`src/rtl/ddc_stream_arbiter.sv`:
```
// ddc_stream_arbiter: round-robin merge of NCH ddc sample streams into one
// 16-bit word stream (I word then Q word per sample), with sticky overrun flags.
module ddc_stream_arbiter #(
   parameter int NCH = 4,
   parameter int OSZ = 16,
   parameter int CSZ = 2
) (
   input  logic               clk,
   input  logic               reset_n,
   input  logic [NCH-1:0]     ch_en,
   input  logic [NCH-1:0]     ch_valid,
   input  logic [NCH*OSZ-1:0] ch_i,
   input  logic [NCH*OSZ-1:0] ch_q,
   input  logic               ovf_clr,
   input  logic               out_ready,
   output logic               out_valid,
   output logic [OSZ-1:0]     out_data,
   output logic [CSZ-1:0]     out_chan,
   output logic               out_last,
   output logic [NCH-1:0]     ovf
);

   typedef enum logic [1:0] {IDLE, SEND_I, SEND_Q} state_t;

   state_t               state_q, state_d;
   logic [2*OSZ-1:0]     slot_q [NCH];
   logic [2*OSZ-1:0]     shadow_q, shadow_d;
   logic [NCH-1:0]       pend_q, pend_d;
   logic [NCH-1:0]       ovf_q, ovf_d;
   logic [CSZ-1:0]       rr_q, rr_d;
   logic [CSZ-1:0]       chan_q, chan_d;
   logic [NCH-1:0]       elig, cap, gnt, ovr, wr;
   logic [CSZ-1:0]       gidx, idx;
   logic                 found, grant_en, do_grant;

   // A disabled channel is never granted, even if its pend bit is still set.
   assign elig = pend_q & ch_en;
   assign cap  = ch_valid & ch_en;

   always_comb begin
      found = 1'b0;
      gidx  = '0;
      idx   = '0;
      for (int i = 1; i <= NCH; i++) begin
         idx = CSZ'((int'(rr_q) + i) % NCH);
         if (!found && elig[idx]) begin
            found = 1'b1;
            gidx  = idx;
         end
      end
   end

   always_comb begin
      state_d  = state_q;
      grant_en = 1'b0;
      case (state_q)
         IDLE: begin
            grant_en = 1'b1;
            if (found) state_d = SEND_I;
         end
         SEND_I: begin
            if (out_ready) state_d = SEND_Q;
         end
         SEND_Q: begin
            if (out_ready) begin
               grant_en = 1'b1;
               state_d  = found ? SEND_I : IDLE;
            end
         end
         default: state_d = IDLE;
      endcase
   end

   assign do_grant = grant_en & found;
   assign gnt      = do_grant ? (NCH'(1) << gidx) : '0;
   assign ovr      = cap & pend_q & ~gnt;
   // Slot is overwritten only when empty or being drained this cycle.
   assign wr       = cap & (~pend_q | gnt);

   always_comb begin
      pend_d   = (pend_q & ~gnt) | cap;
      pend_d   = pend_d & ch_en;
      ovf_d    = ovr | (ovf_q & {NCH{~ovf_clr}});
      rr_d     = do_grant ? gidx : rr_q;
      chan_d   = do_grant ? gidx : chan_q;
      shadow_d = do_grant ? slot_q[gidx] : shadow_q;
   end

   always_ff @(posedge clk or negedge reset_n) begin
      if (!reset_n) begin
         state_q  <= IDLE;
         pend_q   <= '0;
         ovf_q    <= '0;
         rr_q     <= CSZ'(NCH - 1);
         chan_q   <= '0;
         shadow_q <= '0;
         for (int k = 0; k < NCH; k++) slot_q[k] <= '0;
      end else begin
         state_q  <= state_d;
         pend_q   <= pend_d;
         ovf_q    <= ovf_d;
         rr_q     <= rr_d;
         chan_q   <= chan_d;
         shadow_q <= shadow_d;
         for (int k = 0; k < NCH; k++) begin
            if (wr[k]) slot_q[k] <= {ch_i[k*OSZ +: OSZ], ch_q[k*OSZ +: OSZ]};
         end
      end
   end

   assign out_valid = (state_q != IDLE);
   assign out_last  = (state_q == SEND_Q);
   assign out_data  = (state_q == SEND_Q) ? shadow_q[OSZ-1:0] : shadow_q[2*OSZ-1:OSZ];
   assign out_chan  = chan_q;
   assign ovf       = ovf_q;

endmodule

```
`config.mk`:
```
export PLATFORM = ihp-sg13g2
export DESIGN_NAME = ddc_stream_arbiter
export DESIGN_NICKNAME = d
export VERILOG_FILES = /design/src/rtl/ddc_stream_arbiter.sv
export SDC_FILE = /design/constraint.sdc
export NUM_CORES = 1
export LEC_CHECK = 0
export ABC_CLOCK_PERIOD_IN_PS = 2500
export BUFFER_PORTS_ARGS = -buffer_cell sg13g2_buf_2
export CAP_MARGIN = 15
export CORE_AREA = 18 18 174 177
export DETAILED_ROUTE_END_ITERATION = 6
export DIE_AREA = 0 0 192 195
export PLACE_DENSITY_LB_ADDON = 0.15
export SLEW_MARGIN = 25
export SYNTH_ARGS = -nofsm -noshare
export SYNTH_HDL_FRONTEND = slang
export SYNTH_SLANG_ARGS = --single-unit
export TNS_END_PERCENT = 5
```
`constraint.sdc`:
```
create_clock -name clk -period 2.5 [get_ports clk]
set_input_delay 0.25 -clock clk [delete_from_list [all_inputs] [get_ports clk]]
set_output_delay 0.25 -clock clk [all_outputs]
set_load 0.01 [all_outputs]
```
# After elaboration in Yosys (flattened, before gate mapping)
# Index checks and enable logic that the tools add are counted.
[op_classes] n_addsub=4 order_cmp=5 n_eq_ne=5 shifts=1 n_mux=28 bitwise=16 n_reduce_logical=9
[op_table] op="$bmux W32 S2" n=1
[op_table] op="$mux W32" n=2
[op_table] op="$and A4 B4 Y4" n=8
[op_table] op="$mux W16" n=1
[op_table] op="$mux W2" n=7
[op_table] op="$lt A2 B3 Y1 const B" n=4
[op_table] op="$or A4 B4 Y4" n=3
[op_table] op="$mux W1" n=10
[op_table] op="$bmux W1 S2" n=4
[op_table] op="$not A4 Y4" n=2
[op_table] op="$ne A2 B2 Y1 const B" n=3
[op_table] op="$pmux W2 S3" n=1
[op_table] op="$add A2 B1 Y2 const B" n=2
[op_table] op="$add A2 B2 Y2 const B" n=2
[op_table] op="$mux W4" n=1
[op_table] op="$shl A1 B2 Y4 const A" n=1
[op_table] op="$ge A3 B3 Y1 const B" n=1
[op_table] op="$logic_and A1 B1 Y1" n=3
[op_table] op="$logic_not A1 Y1" n=3
[op_table] op="$not A2 Y3" n=1
[op_table] op="$reduce_and A3 Y1" n=1
[op_table] op="$eq A2 B1 Y1 const B" n=1
[op_table] op="$eq A2 B2 Y1 const B" n=1
[op_table] op="$logic_not A2 Y1" n=1
[op_table] op="4 further kinds" n=4
[totals] reg_bits=174 inputBits=140 output_inout_bits=24 word_cells=78

# Depth between registers and ports, before layout
# Gate-level depths: netlist (run 1).
[logic_depth] word_depth=19 ltp_mapped=10

# Worst setup path after synthesis (run 1)
# No wires, ideal clock.
[synth_timing] kind="input-to-reg" from="input ch_en[3]" to="register shadow_q[10]" arrival_ns=1.350 required_ns=2.378 setup_slack_ns=1.028 path_stages=8 path_buffers=3 path_cell_list="and2_1 buf_2 a221oi_1 o21ai_1 buf_4 buf_2 mux4_1 mux2_1"
[synth_via] elab_chain_cells=17 word_cells_on_any_way=28 cone_classes="19 x mux; 3 x bitwise; 6 x reduce/logical"
[synth_lines] item="start: declaration" line="10" rtl="input logic [NCH-1:0] ch_en,"
[synth_lines] item="$and A4 B4 Y4 (*)" line="37" rtl="assign elig = pend_q & ch_en;"
[synth_lines] item="$bmux W1 S2" line="46" rtl="if (!found && elig[idx]) begin"
[synth_lines] item="$mux W1 (not written as such)" line="46"
[synth_lines] item="$mux W1" line="46"
[synth_lines] item="$logic_not A1 Y1" line="46"
[synth_lines] item="$logic_and A1 B1 Y1" line="46"
[synth_lines] item="$mux W1" line="46"
[synth_lines] item="$logic_not A1 Y1" line="46"
[synth_lines] item="$logic_and A1 B1 Y1" line="46"
[synth_lines] item="$mux W1" line="46"
[synth_lines] item="$logic_not A1 Y1" line="46"
[synth_lines] item="$logic_and A1 B1 Y1" line="46"
[synth_lines] item="$mux W2" line="46"
[synth_lines] item="$not A2 Y3 (not written as such)" line="86" rtl="shadow_d = do_grant ? slot_q[gidx] : shadow_q;"
[synth_lines] item="$bmux W32 S2" line="86"
[synth_lines] item="$mux W32 (not written as such) (2 in a row)" line="86"
[synth_lines] item="end signal: assignment" line="104" rtl="shadow_q <= shadow_d;"
[synth_lines] item="end: declaration" line="27" rtl="logic [2*OSZ-1:0] shadow_q, shadow_d;"
# Mark *: on every way between the ends. The rest lies on a longest branch, timed or not. The select of a mux whose other input is x is not followed.
# A chain may end at the register's enable or synchronous reset.

# Worst setup path in the final report (run 1)
[layout_timing] from="register pend_q[1]" to="register slot_q[59] (netlist name)"
[layout_via] elab_chain_cells=17 word_cells_on_any_way=28 cone_classes="1 x shift; 17 x mux; 4 x bitwise; 6 x reduce/logical"
[layout_lines] item="start: declaration" line="28" rtl="logic [NCH-1:0] pend_q, pend_d;"
[layout_lines] item="start signal: assignment" line="100" rtl="pend_q <= pend_d;"
[layout_lines] item="$and A4 B4 Y4 (*)" line="37"
[layout_lines] item="$bmux W1 S2" line="46"
[layout_lines] item="$mux W1 (not written as such)" line="46"
[layout_lines] item="$mux W1" line="46"
[layout_lines] item="$logic_not A1 Y1" line="46"
[layout_lines] item="$logic_and A1 B1 Y1" line="46"
[layout_lines] item="$mux W1" line="46"
[layout_lines] item="$logic_not A1 Y1" line="46"
[layout_lines] item="$logic_and A1 B1 Y1" line="46"
[layout_lines] item="$mux W1" line="46"
[layout_lines] item="$logic_not A1 Y1" line="46"
[layout_lines] item="$logic_and A1 B1 Y1" line="46"
[layout_lines] item="$mux W2 or $mux W1 (tied branches)" line="46"
[layout_lines] item="$shl A1 B2 Y4 or $and A1 B1 Y1 (tied branches)" line="75, 74"
[layout_lines] item="$mux W4 (*)" line="75" rtl="assign gnt = do_grant ? (NCH'(1) << gidx) : '0;"
[layout_lines] item="$or A4 B4 Y4 (*)" line="78" rtl="assign wr = cap & (~pend_q | gnt);"
[layout_lines] item="$and A4 B4 Y4 (*)" line="78"
[layout_lines] item="end signal: indexed assignment" line="106" rtl="if (wr[k]) slot_q[k] <= {ch_i[k*OSZ +: OSZ], ch_q[k*OSZ +: OSZ]};"
[layout_lines] item="end: declaration" line="26" rtl="logic [2*OSZ-1:0] slot_q [NCH];"
# Marked as above.

==> impl_metrics.toml, run 1 <==
[outcome]
outcome = "finished with violations"
failed_checks = "max-fanout violations"

[timing]
timing.clock.skew_ns = 0.00493
postLayoutSetupSlackWorst_ns = 0.484
setup_repair_after_global_routing_missed_its_margin = "no"
timing.final.crit_share = 0.806
hold_violations = 0
worst_slew_pin_slew_ns = 0.503
final-setup-viol-count = 0
fin_tns_setup_ns = 0
timing.max_slew.rel_slack = 0.799
number_of_max_fanout_violations_in_the_final_report = 1
final-max-slew-violation-count = 0
maximum_operating_frequency_ghz = 0.496
layout_min_cycle_time_ns = 2.02

[global_route]
vias_in_the_first_global_route = 5359
grt_max_degree = 17
globalRouteTotalUtil = 0.0959
grt_pass1_wl_um = 40200
grt_antenna_before_repair = 0
grt.overflow.total = 0

[power_and_ir_drop]
cellLeakagePower_nw = 586
combPwrFrac = 0.202
power_frac_seq = 0.516
power_switching_share = 0.195
p_int_w = 0.00805
p_sw_w = 0.00195
power-per-cell-area_nw_per_um2 = 580
clock_power_share = 0.282
ir_drop_mv = 4.64

[yosys]
mappedNetlistNets = 622
synth_cell_type_count = 26
syn-mean-instance-area_um2 = 29.1
synth-seq-cells = 174
synthesis.instances = 482
syn_area_um2 = 14000
yosys_warnings = 1
yosysSeqAreaShare = 0.608

[floorplan]
floorplan_die_height_um = 195
boundary_pins = 164
std_cell_rows = 41
initial_utilization = 0.581
dieWidth_um = 192
core-area_um2 = 24100
die_area_um2 = 37400
well_tap_count = 0

[drt]
antenna_left = 0
finalWirelength_um = 27100
detail_route.drc_violations = 0
viasPerCell = 6.38
initialDrtViolationCount = 246
drt_pass1_iterations = 4
vias = 4750
avgRoutedWirePerCell_um = 36.3

[finish]
postLayoutCellArea_um2 = 17200
drive_above_1_share = 0.306
fillCellCount = 961
flow.area_growth_from_synthesis_pct = 22.9
mostFrequentLayoutCell = "mux2_1"
net_count_reported_at_finish = 873
antenna_cells_inserted = 0
most-common-layout-cells = "mux2_1, dfrbpq_1, buf_2"

[critical_path]
crit-reg2reg-capture = "slot_q[59]"
crit_path_start_kind = "register"
cp_data_arrival_time_ns = 2.27
critical_path_peak_fanout = 8
timing.reg2reg.worst_path_depth = 8
worst-endpoint-required_ns = 2.75
type_of_the_worst_setup_path = "register to register"
r2r_slack_ns = 0.48
reg2reg_from = "pend_q[1]"
worst_setup_path_end_kind = "register"
critPathLaunch = "pend_q[1]"

[placement]
gp_routability_congestion = 0.572
post-dp-hpwl_um = 20800
port_buffers = 163
dp_worst_setup_slack_ns = 0.422
post_dp_cell_area_um2 = 15600

[clock_network]
number_of_setup_buffers_added_after_cts = 0
holdBufCountCts = 0
total_cts_buffers = 49
cts_max_path_buffers = 3
cts_sinks = 174
worst_skew_late_latency_ns = 0.37
cts_resized = 0
tritoncts_clock_tree = "done"
clock_pin_transition_on_the_worst_setup_and_hold_timing_paths_ns = 0.03
ctsHtreeMaxLevel = 5
ctsRootBufferMaster = "buf_8"

[run]
max_cap_violation_count = 0

[min_path]
hold_path_startpoint = "ovf_clr"
hold_path_depth = 2
hold_class = "primary input to register"
hold-path-endpoint = "ovf[1]"
routing by layer:
metal	global-route usage	vias up	routed length [um]
Metal1	-	2470	-
Metal2	0.238	2240	14800
Metal3	0.154	40	12100
Metal4	0	0	173
Metal5	0	-	0
state kept, by name, summed over array words and instances, names as in the netlist:
register	flops
slot_q	128
shadow_q	32
ovf	4
pend_q	4
out_chan	2
rr_q	2
state_q	2
how the worst max path moves through the flow:
stage	end
CTS	slot_q[59]
global placement	slot_q[59]
floorplan	shadow_q[10]
global route	slot_q[48]
detailed placement	slot_q[61]
finish	slot_q[59]
cells in the mapped netlist:
| master | number | area [um2] |
|---|---|---|
| nand4_1 | 2 | 21.8 |
| nand3b_1 | 2 | 25.4 |
| nand2b_2 | 2 | 29.0 |
| mux2_1 | 177 | 3210 |
| dfrbpq_1 | 174 | 8520 |
| buf_8 | 10 | 236 |
| inv_1 | 6 | 32.7 |
| nor2_1 | 5 | 36.3 |
| buf_4 | 3 | 43.5 |
| mux4_1 | 32 | 1220 |
| a221oi_1 | 3 | 43.5 |
| a22oi_1 | 3 | 32.5 |
| buf_1 | 10 | 72.6 |
| nor2b_1 | 3 | 27.2 |
| a21o_1 | 1 | 12.7 |
| and2_1 | 4 | 36.3 |
| nand2_1 | 9 | 65.3 |
| nand3_1 | 1 | 9.07 |
| and3_1 | 1 | 12.7 |
| nor3_1 | 1 | 9.07 |
| a21oi_1 | 3 | 27.2 |
| o21ai_1 | 11 | 99.8 |
| or2_1 | 1 | 9.07 |
| nand2b_1 | 8 | 72.6 |
| a21oi_2 | 2 | 29.0 |
| buf_2 | 8 | 72.6 |
power by group through the flow:
stage / combinational, W / clock [W] / sequential, W
floorplan: 0.00152 / 0 / 0.00505
global placement: 0.00199 / 0 / 0.00517
detailed placement: 0.00202 / 0 / 0.00519
CTS: 0.00203 / 0.00283 / 0.00517
global route: 0.00215 / 0.00296 / 0.00523
finish: 0.00202 / 0.00282 / 0.00516
kinds of logic after synthesis:
group | after synthesis | share of synthesized area
muxes | 209 | 0.316
and+or+nand+nor | 39 | 0.0253
DFF | 174 | 0.608
buffers and inverters | 37 | 0.0326
AOI/OAI and AO/OA | 23 | 0.0175
critical path: stages (launching register included):
cell      delay [ns]
dfrbpq_1        0.24
a22oi_1         0.13
a221oi_1        0.30
nand3b_1        0.22
o21ai_1         0.22
nand2b_1        0.31
buf_4           0.20
buf_4           0.14
mux2_1          0.14
stage by stage:
stage	std cells	util	power [W]	hold slack, ns
final	745	0.714	0.0100	0.0504
after global routing	745	0.714	0.0103	0.0358
after CTS	745	0.714	0.0100	0.0331
after detailed placement	682	0.649	0.00721	0.286
after global placement	682	0.649	0.00716	0.281
after floorplan	482	-	0.00657	0.292
layout make-up:
| class | instances | area [um2] | share of cell area |
|---|---|---|---|
| clock inverter | 14 | 76.2 | 0.00443 |
| timing repair buffer | 231 | 2050 | 0.119 |
| multi-input combinational | 271 | 5030 | 0.292 |
| sequential | 174 | 8520 | 0.495 |
| clock buffer | 49 | 1500 | 0.0873 |
| inverter | 6 | 32.7 | 0.00190 |
No activity file was read; power rests on OpenSTA's default activity.
==> run 2, diff against run 1 <==
- ABC_AREA: default -> 1
- ABC_CLOCK_PERIOD_IN_PS: 2500 -> 1900
- CORE_AREA: 18 18 174 177 -> 18 18 187 190
- DIE_AREA: 0 0 192 195 -> 0 0 205 208
- clock period: 2.5 -> 1.9 ns (I/O delays scaled with it)
==> impl_metrics.toml, run 2 <==
[drt]
top_layer_used = "Metal5"
metal3_wirelength_um = 18400
detail_route.drc_violations = 0
wire_length_on_metal2_um = 19500
vias = 8401
viasPerCell = 5.72
avgRoutedWirePerCell_um = 26.6
dr_wl_metal4_um = 1090
finalWirelength_um = 39100
initialDrtViolationCount = 505
antenna_left = 0
drt_pass1_iterations = 5

[floorplan]
std_cell_rows = 45
die_area_um2 = 42600
core-area_um2 = 28700
dieWidth_um = 205
boundary_pins = 164
floorplan_die_height_um = 208
well_tap_count = 0
initial_utilization = 0.550

[yosys]
post_synth_and_or_nand_nor_area_fraction = 0.372
synthesis.instances = 1049
synth-seq-cells = 174
synth_top_area_share = 0.541
yosys-top-cells-area = "dfrbpq_1, nand2_1, nand3_1, nor2b_1, nor2_1"
synth_compound_area_frac = 0.0249
yosys_warnings = 1
synth_comb_area_leader = "simple AND/OR/NAND/NOR gates"
synth_cell_type_count = 20
post-synth-top-count-cell = "nand2_1"
syn_area_um2 = 15800
synthTopCellsByCount = "nand2_1, nand3_1, dfrbpq_1"
synth_xor_area_frac = 0.000921
yosys_most_used_dff = "dfrbpq_1"
synth.mux.area_fraction = 0.0115
yosysSeqAreaShare = 0.541
post-synth-top-area-cell = "dfrbpq_1"
syn-mean-instance-area_um2 = 15.0
mappedNetlistNets = 1189

[placement]
post-dp-hpwl_um = 29600
gp_routability_congestion = 0.554
port_buffers = 163
dp_worst_setup_slack_ns = -0.0565

[timing]
final-setup-viol-count = 0
final-max-slew-violation-count = 0
timing.clock.skew_ns = 0.00646
worst_slew_pin_slew_ns = 0.330
maximum_operating_frequency_ghz = 0.582
timing.final.crit_share = 0.904
hold_violations = 0
postLayoutSetupSlackWorst_ns = 0.182
layout_min_cycle_time_ns = 1.72
timing.max_slew.rel_slack = 0.868
number_of_max_fanout_violations_in_the_final_report = 1
whs_ns = 0.0118

[critical_path]
worst-endpoint-required_ns = 2.15
crit-reg2reg-capture = "shadow_q[3]"
critical_path_peak_fanout = 8
reg2reg_from = "rr_q[1]"
crit_chain = "xnor2_1 > nand2b_1 > nand2_2 > nand2_1 > nand3_1 > nand2_2 > buf_4 > buf_4 > buf_2 > buf_2 > nand3_1 > nand3_1 > nor2b_1 > nor2_1"
worst_setup_path_end_kind = "register"
r2r_slack_ns = 0.18
critPathMaxStageDelay_ns = 0.23
crit_path_start_kind = "register"
crit_path_frequent_cell = "nand3_1"
worst_setup_path_endpoint = "shadow_q[3]"
path_depth = 14
critPathLaunch = "rr_q[1]"
type_of_the_worst_setup_path = "register to register"
cp_max_stage_cell = "dfrbpq_1"
cp_data_arrival_time_ns = 1.97
critical-path-top-delay-family = "simple AND/OR/NAND/NOR gates"
timing.reg2reg.worst_path_depth = 14
worstPathBufferInverterCount = 4

[clock_network]
cts_sinks = 174
cts_max_path_buffers = 3
tritoncts_clock_tree = "done"
ctsHtreeMaxLevel = 5
total_cts_buffers = 49
worst_skew_late_latency_ns = 0.37
ctsRootBufferMaster = "buf_8"
clock_pin_transition_on_the_worst_setup_and_hold_timing_paths_ns = 0.03

[finish]
antenna_cells_inserted = 0
flow.area_growth_from_synthesis_pct = 35.1
fillCellCount = 1254
multi_input_area_um2 = 6460
largest_register_by_flop_count = "slot_q"
seq_area_um2 = 8530
net_count_reported_at_finish = 1597
most-common-layout-cells = "nand2_1, nand3_1, buf_2"
largest_registers = "slot_q x128, shadow_q x32"
drive_above_1_share = 0.176
fin_util = 0.743
largest_register_ffs = 128
mostFrequentLayoutCell = "nand2_1"

[power_and_ir_drop]
p_sw_w = 0.00480
clock_power_share = 0.227
power_frac_seq = 0.458
combPwrFrac = 0.315
cellLeakagePower_nw = 636
p_int_w = 0.0116
power_switching_share = 0.293
power-per-cell-area_nw_per_um2 = 769
ir_drop_mv = 11.3

[global_route]
grt_antenna_before_repair = 0
grt_max_degree = 17
vias_in_the_first_global_route = 8586
grt.overflow.total = 0
grt_pass1_wl_um = 58600
globalRouteTotalUtil = 0.122

[outcome]
failed_checks = "max-fanout violations"
outcome = "finished with violations"

[run]
max_cap_violation_count = 0

[min_path]
hold_class = "primary input to register"
-- run 2: power by group through the flow --
stage	clock network, W	logic (W)	registers (W)
2_1_floorplan	0	0.00328	0.00725
3_3_place_gp	0	0.00471	0.00752
3_5_place_dp	0	0.00479	0.00752
4_1_cts	0.00373	0.00498	0.00750
5_1_grt	0.00389	0.00573	0.00761
6_report	0.00372	0.00516	0.00750
-- run 2: per-stage QoR --
stage	total power, W	std cells	area [um2]	setup TNS [ns]
final	0.0164	1469	21300	0
after CTS	0.0162	1463	21100	0
after global routing	0.0172	1469	21300	-0.000972
after floorplan	0.0105	1049	15800	0
after global placement	0.0122	1292	17800	0
after detailed placement	0.0123	1292	17800	-0.0995
-- run 2: what timing repair did --
action                                 CTS  global route
gates resized for setup                  5            20
setup endpoints to repair                6            96
setup buffers                            0             2
endpoints found under the hold margin  108             4
pin swaps                                0             2
hold buffers                           108             4
-- run 2: logic make-up (layout without fill, tap and decap cells) --
logic type	after synthesis	count (layout)
AND/OR/NAND/NOR	725	725
buffers and inverters	97	517
flip-flops	174	174
AO/OA/AOI/OAI	42	42
multiplexers	10	10
XOR/XNOR	1	1
-- run 2: cell type report --
class	count	area share
flip-flops and latches	174	0.400
multi-input cells	778	0.304
repair buffers	431	0.216
clock buffers	49	0.0706
inverters	23	0.00614
clock inverters	14	0.00358
-- run 2: worst min-delay path by stage --
stage	end	startpoint	cells after the start	slack (ns)
finish	slot_q[60]	ch_i[44]	3	0.01
detailed placement	slot_q[98]	slot_q[98]	2	0.28
floorplan	slot_q[101]	slot_q[101]	2	0.26
CTS	slot_q[118]	ch_i[6]	3	0.001
global route	slot_q[1]	ch_q[49]	3	0.0001
global placement	slot_q[98]	slot_q[98]	2	0.28
-- run 2: layer usage --
| layer | global-route usage | vias to the layer above |
|---|---|---|
| Metal5 | 0 | - |
| Metal4 | 0.00245 | 3 |
| Metal1 | - | 4392 |
| Metal2 | 0.293 | 3845 |
| Metal3 | 0.204 | 161 |
-- run 2: worst min-delay path, cell delays in order --
cell and delay (ns):
buf_2 0.06, nand3_1 0.05, nand2_1 0.05
==> run 3, diff against run 2 <==
- ABC_AREA: 1 -> default
- CORE_AREA: 18 18 187 190 -> 18 18 179 182
- DIE_AREA: 0 0 205 208 -> 0 0 197 200
==> impl_metrics.toml, run 3 (synthesized netlist as in run 1, its figures left out) <==
[finish]
drive_above_1_share = 0.279
largest_register_by_flop_count = "slot_q"
flow.area_growth_from_synthesis_pct = 35.8
antenna_cells_inserted = 0
postLayoutCellArea_um2 = 19000
mostFrequentLayoutCell = "mux2_1"
largest_registers = "slot_q x128, shadow_q x32"
fillCellCount = 985
most-common-layout-cells = "mux2_1, buf_2, dfrbpq_1"
net_count_reported_at_finish = 985
largest_register_ffs = 128

[floorplan]
boundary_pins = 164
initial_utilization = 0.538
std_cell_rows = 43
core-area_um2 = 26100
floorplan_die_height_um = 200
die_area_um2 = 39400
well_tap_count = 0
dieWidth_um = 197

[timing]
timing.final.crit_share = 0.957
final-setup-viol-count = 0
timing.clock.skew_ns = 0.00529
worst_slew_pin_slew_ns = 0.292
hold_violations = 0
final-max-slew-violation-count = 0
number_of_max_fanout_violations_in_the_final_report = 1
fin_tns_setup_ns = 0
layout_min_cycle_time_ns = 1.82
maximum_operating_frequency_ghz = 0.550
timing.max_slew.rel_slack = 0.883
setup_repair_after_global_routing_missed_its_margin = "no"

[outcome]
failed_checks = "max-fanout violations"
outcome = "finished with violations"

[power_and_ir_drop]
cellLeakagePower_nw = 636
p_int_w = 0.0108
power-per-cell-area_nw_per_um2 = 705
clock_power_share = 0.278
p_sw_w = 0.00265
ir_drop_mv = 5.91
power_switching_share = 0.198
power_frac_seq = 0.506
combPwrFrac = 0.215

[drt]
vias = 5264
antenna_left = 0
initialDrtViolationCount = 261
drt_pass1_iterations = 4
detail_route.drc_violations = 0
finalWirelength_um = 29800
viasPerCell = 6.14
avgRoutedWirePerCell_um = 34.8

[global_route]
globalRouteTotalUtil = 0.0981
grt.overflow.total = 0
grt_max_degree = 17
grt_pass1_wl_um = 43000
vias_in_the_first_global_route = 5704
grt_antenna_before_repair = 0

[critical_path]
timing.reg2reg.worst_path_depth = 8
cp_data_arrival_time_ns = 2.07
critical_path_peak_fanout = 8
crit_path_start_kind = "primary input"
worst_setup_path_end_kind = "register"
reg2reg_from = "pend_q[1]"
crit-reg2reg-capture = "slot_q[10]"
r2r_slack_ns = 0.10
type_of_the_worst_setup_path = "primary input to register"
worst-endpoint-required_ns = 2.15

[clock_network]
worst_skew_late_latency_ns = 0.37
cts_resized = 0
tritoncts_clock_tree = "done"
cts_max_path_buffers = 3
clock_pin_transition_on_the_worst_setup_and_hold_timing_paths_ns = 0.03
cts_sinks = 174
total_cts_buffers = 49
ctsHtreeMaxLevel = 5
ctsRootBufferMaster = "buf_8"

[placement]
post_dp_cell_area_um2 = 15800
port_buffers = 163
post-dp-hpwl_um = 21600
gp_routability_congestion = 0.568

[min_path]
hold-path-endpoint = "slot_q[118]"
hold_class = "primary input to register"
hold_path_depth = 2
hold_path_startpoint = "ch_i[6]"

[run]
max_cap_violation_count = 0
run 3: cell types whose count changed in the layout (fill, tap and decap cells not counted), moves of 32 or more:
cell and change:
nand2_1 -340, nand3_1 -240, mux2_1 +167, buf_1 -70, nor2b_1 -53, nor2_1 -52, mux4_1 +32
run 3: final cells by class:
| class | instances | area (um2) | share of cell area |
|---|---|---|---|
| sequential | 174 | 8520 | 0.448 |
| multi-input combinational | 271 | 5030 | 0.264 |
| timing repair buffer | 343 | 3860 | 0.203 |
| clock buffer | 49 | 1500 | 0.0791 |
| clock inverter | 14 | 76.2 | 0.00400 |
| inverter | 6 | 32.7 | 0.00172 |
run 3: worst max-delay path by stage:
stage | end | slack (ns) | depth (start not counted) | start
4_1_cts | slot_q[10] | 0.08 | 8 | pend_q[1]
5_1_grt | slot_q[10] | 0.002 | 8 | pend_q[1]
2_1_floorplan | shadow_q[10] | 0.47 | 8 | pend_q[3]
3_3_place_gp | slot_q[22] | 0.13 | 9 | ch_en[0]
3_5_place_dp | slot_q[10] | 0.06 | 9 | ch_en[2]
6_report | slot_q[10] | 0.08 | 10 | ch_en[2]
run 3: power groups by stage:
| stage | clock, W | sequential, W | combinational (W) |
|---|---|---|---|
| 2_1_floorplan | 0 | 0.00665 | 0.00200 |
| 3_3_place_gp | 0 | 0.00681 | 0.00270 |
| 4_1_cts | 0.00374 | 0.00680 | 0.00284 |
| 6_report | 0.00373 | 0.00679 | 0.00289 |
| 3_5_place_dp | 0 | 0.00683 | 0.00274 |
| 5_1_grt | 0.00390 | 0.00688 | 0.00307 |
run 3: what timing repair did:
action,4_1_cts,5_1_grt
endpoints found under the setup margin,0,13
hold buffers,63,38
setup buffers,0,2
endpoints found under the hold margin,61,38
run 3: per-stage QoR:
| step | hold WS, ns | cells | power [W] | util | worst slack [ns] |
|---|---|---|---|---|---|
| after floorplan | 0.271 | 482 | 0.00864 | - | 0.470 |
| after global placement | 0.280 | 691 | 0.00951 | 0.606 | 0.132 |
| after detailed placement | 0.281 | 691 | 0.00956 | 0.606 | 0.0641 |
| after CTS | 0.000128 | 817 | 0.0134 | 0.706 | 0.0803 |
| after global routing | 0.0000106 | 857 | 0.0138 | 0.730 | 0.00160 |
| final | 0.0210 | 857 | 0.0134 | 0.730 | 0.0817 |
run 3: worst max-delay path, cell delays in order:
cell           delay, ns
dlygate4sd3_1       0.34
buf_2               0.10
a22oi_1             0.13
a221oi_1            0.24
nand3b_1            0.21
nand2b_2            0.18
a21oi_2             0.19
buf_2               0.20
buf_8               0.13
mux2_1              0.16
run 3: per-layer routing:
layer	GRT usage	routed length, um	up-vias
Metal1	-	-	2700
Metal2	0.245	16400	2508
Metal3	0.158	13100	56
Metal4	0	299	0
Metal5	0	0	-
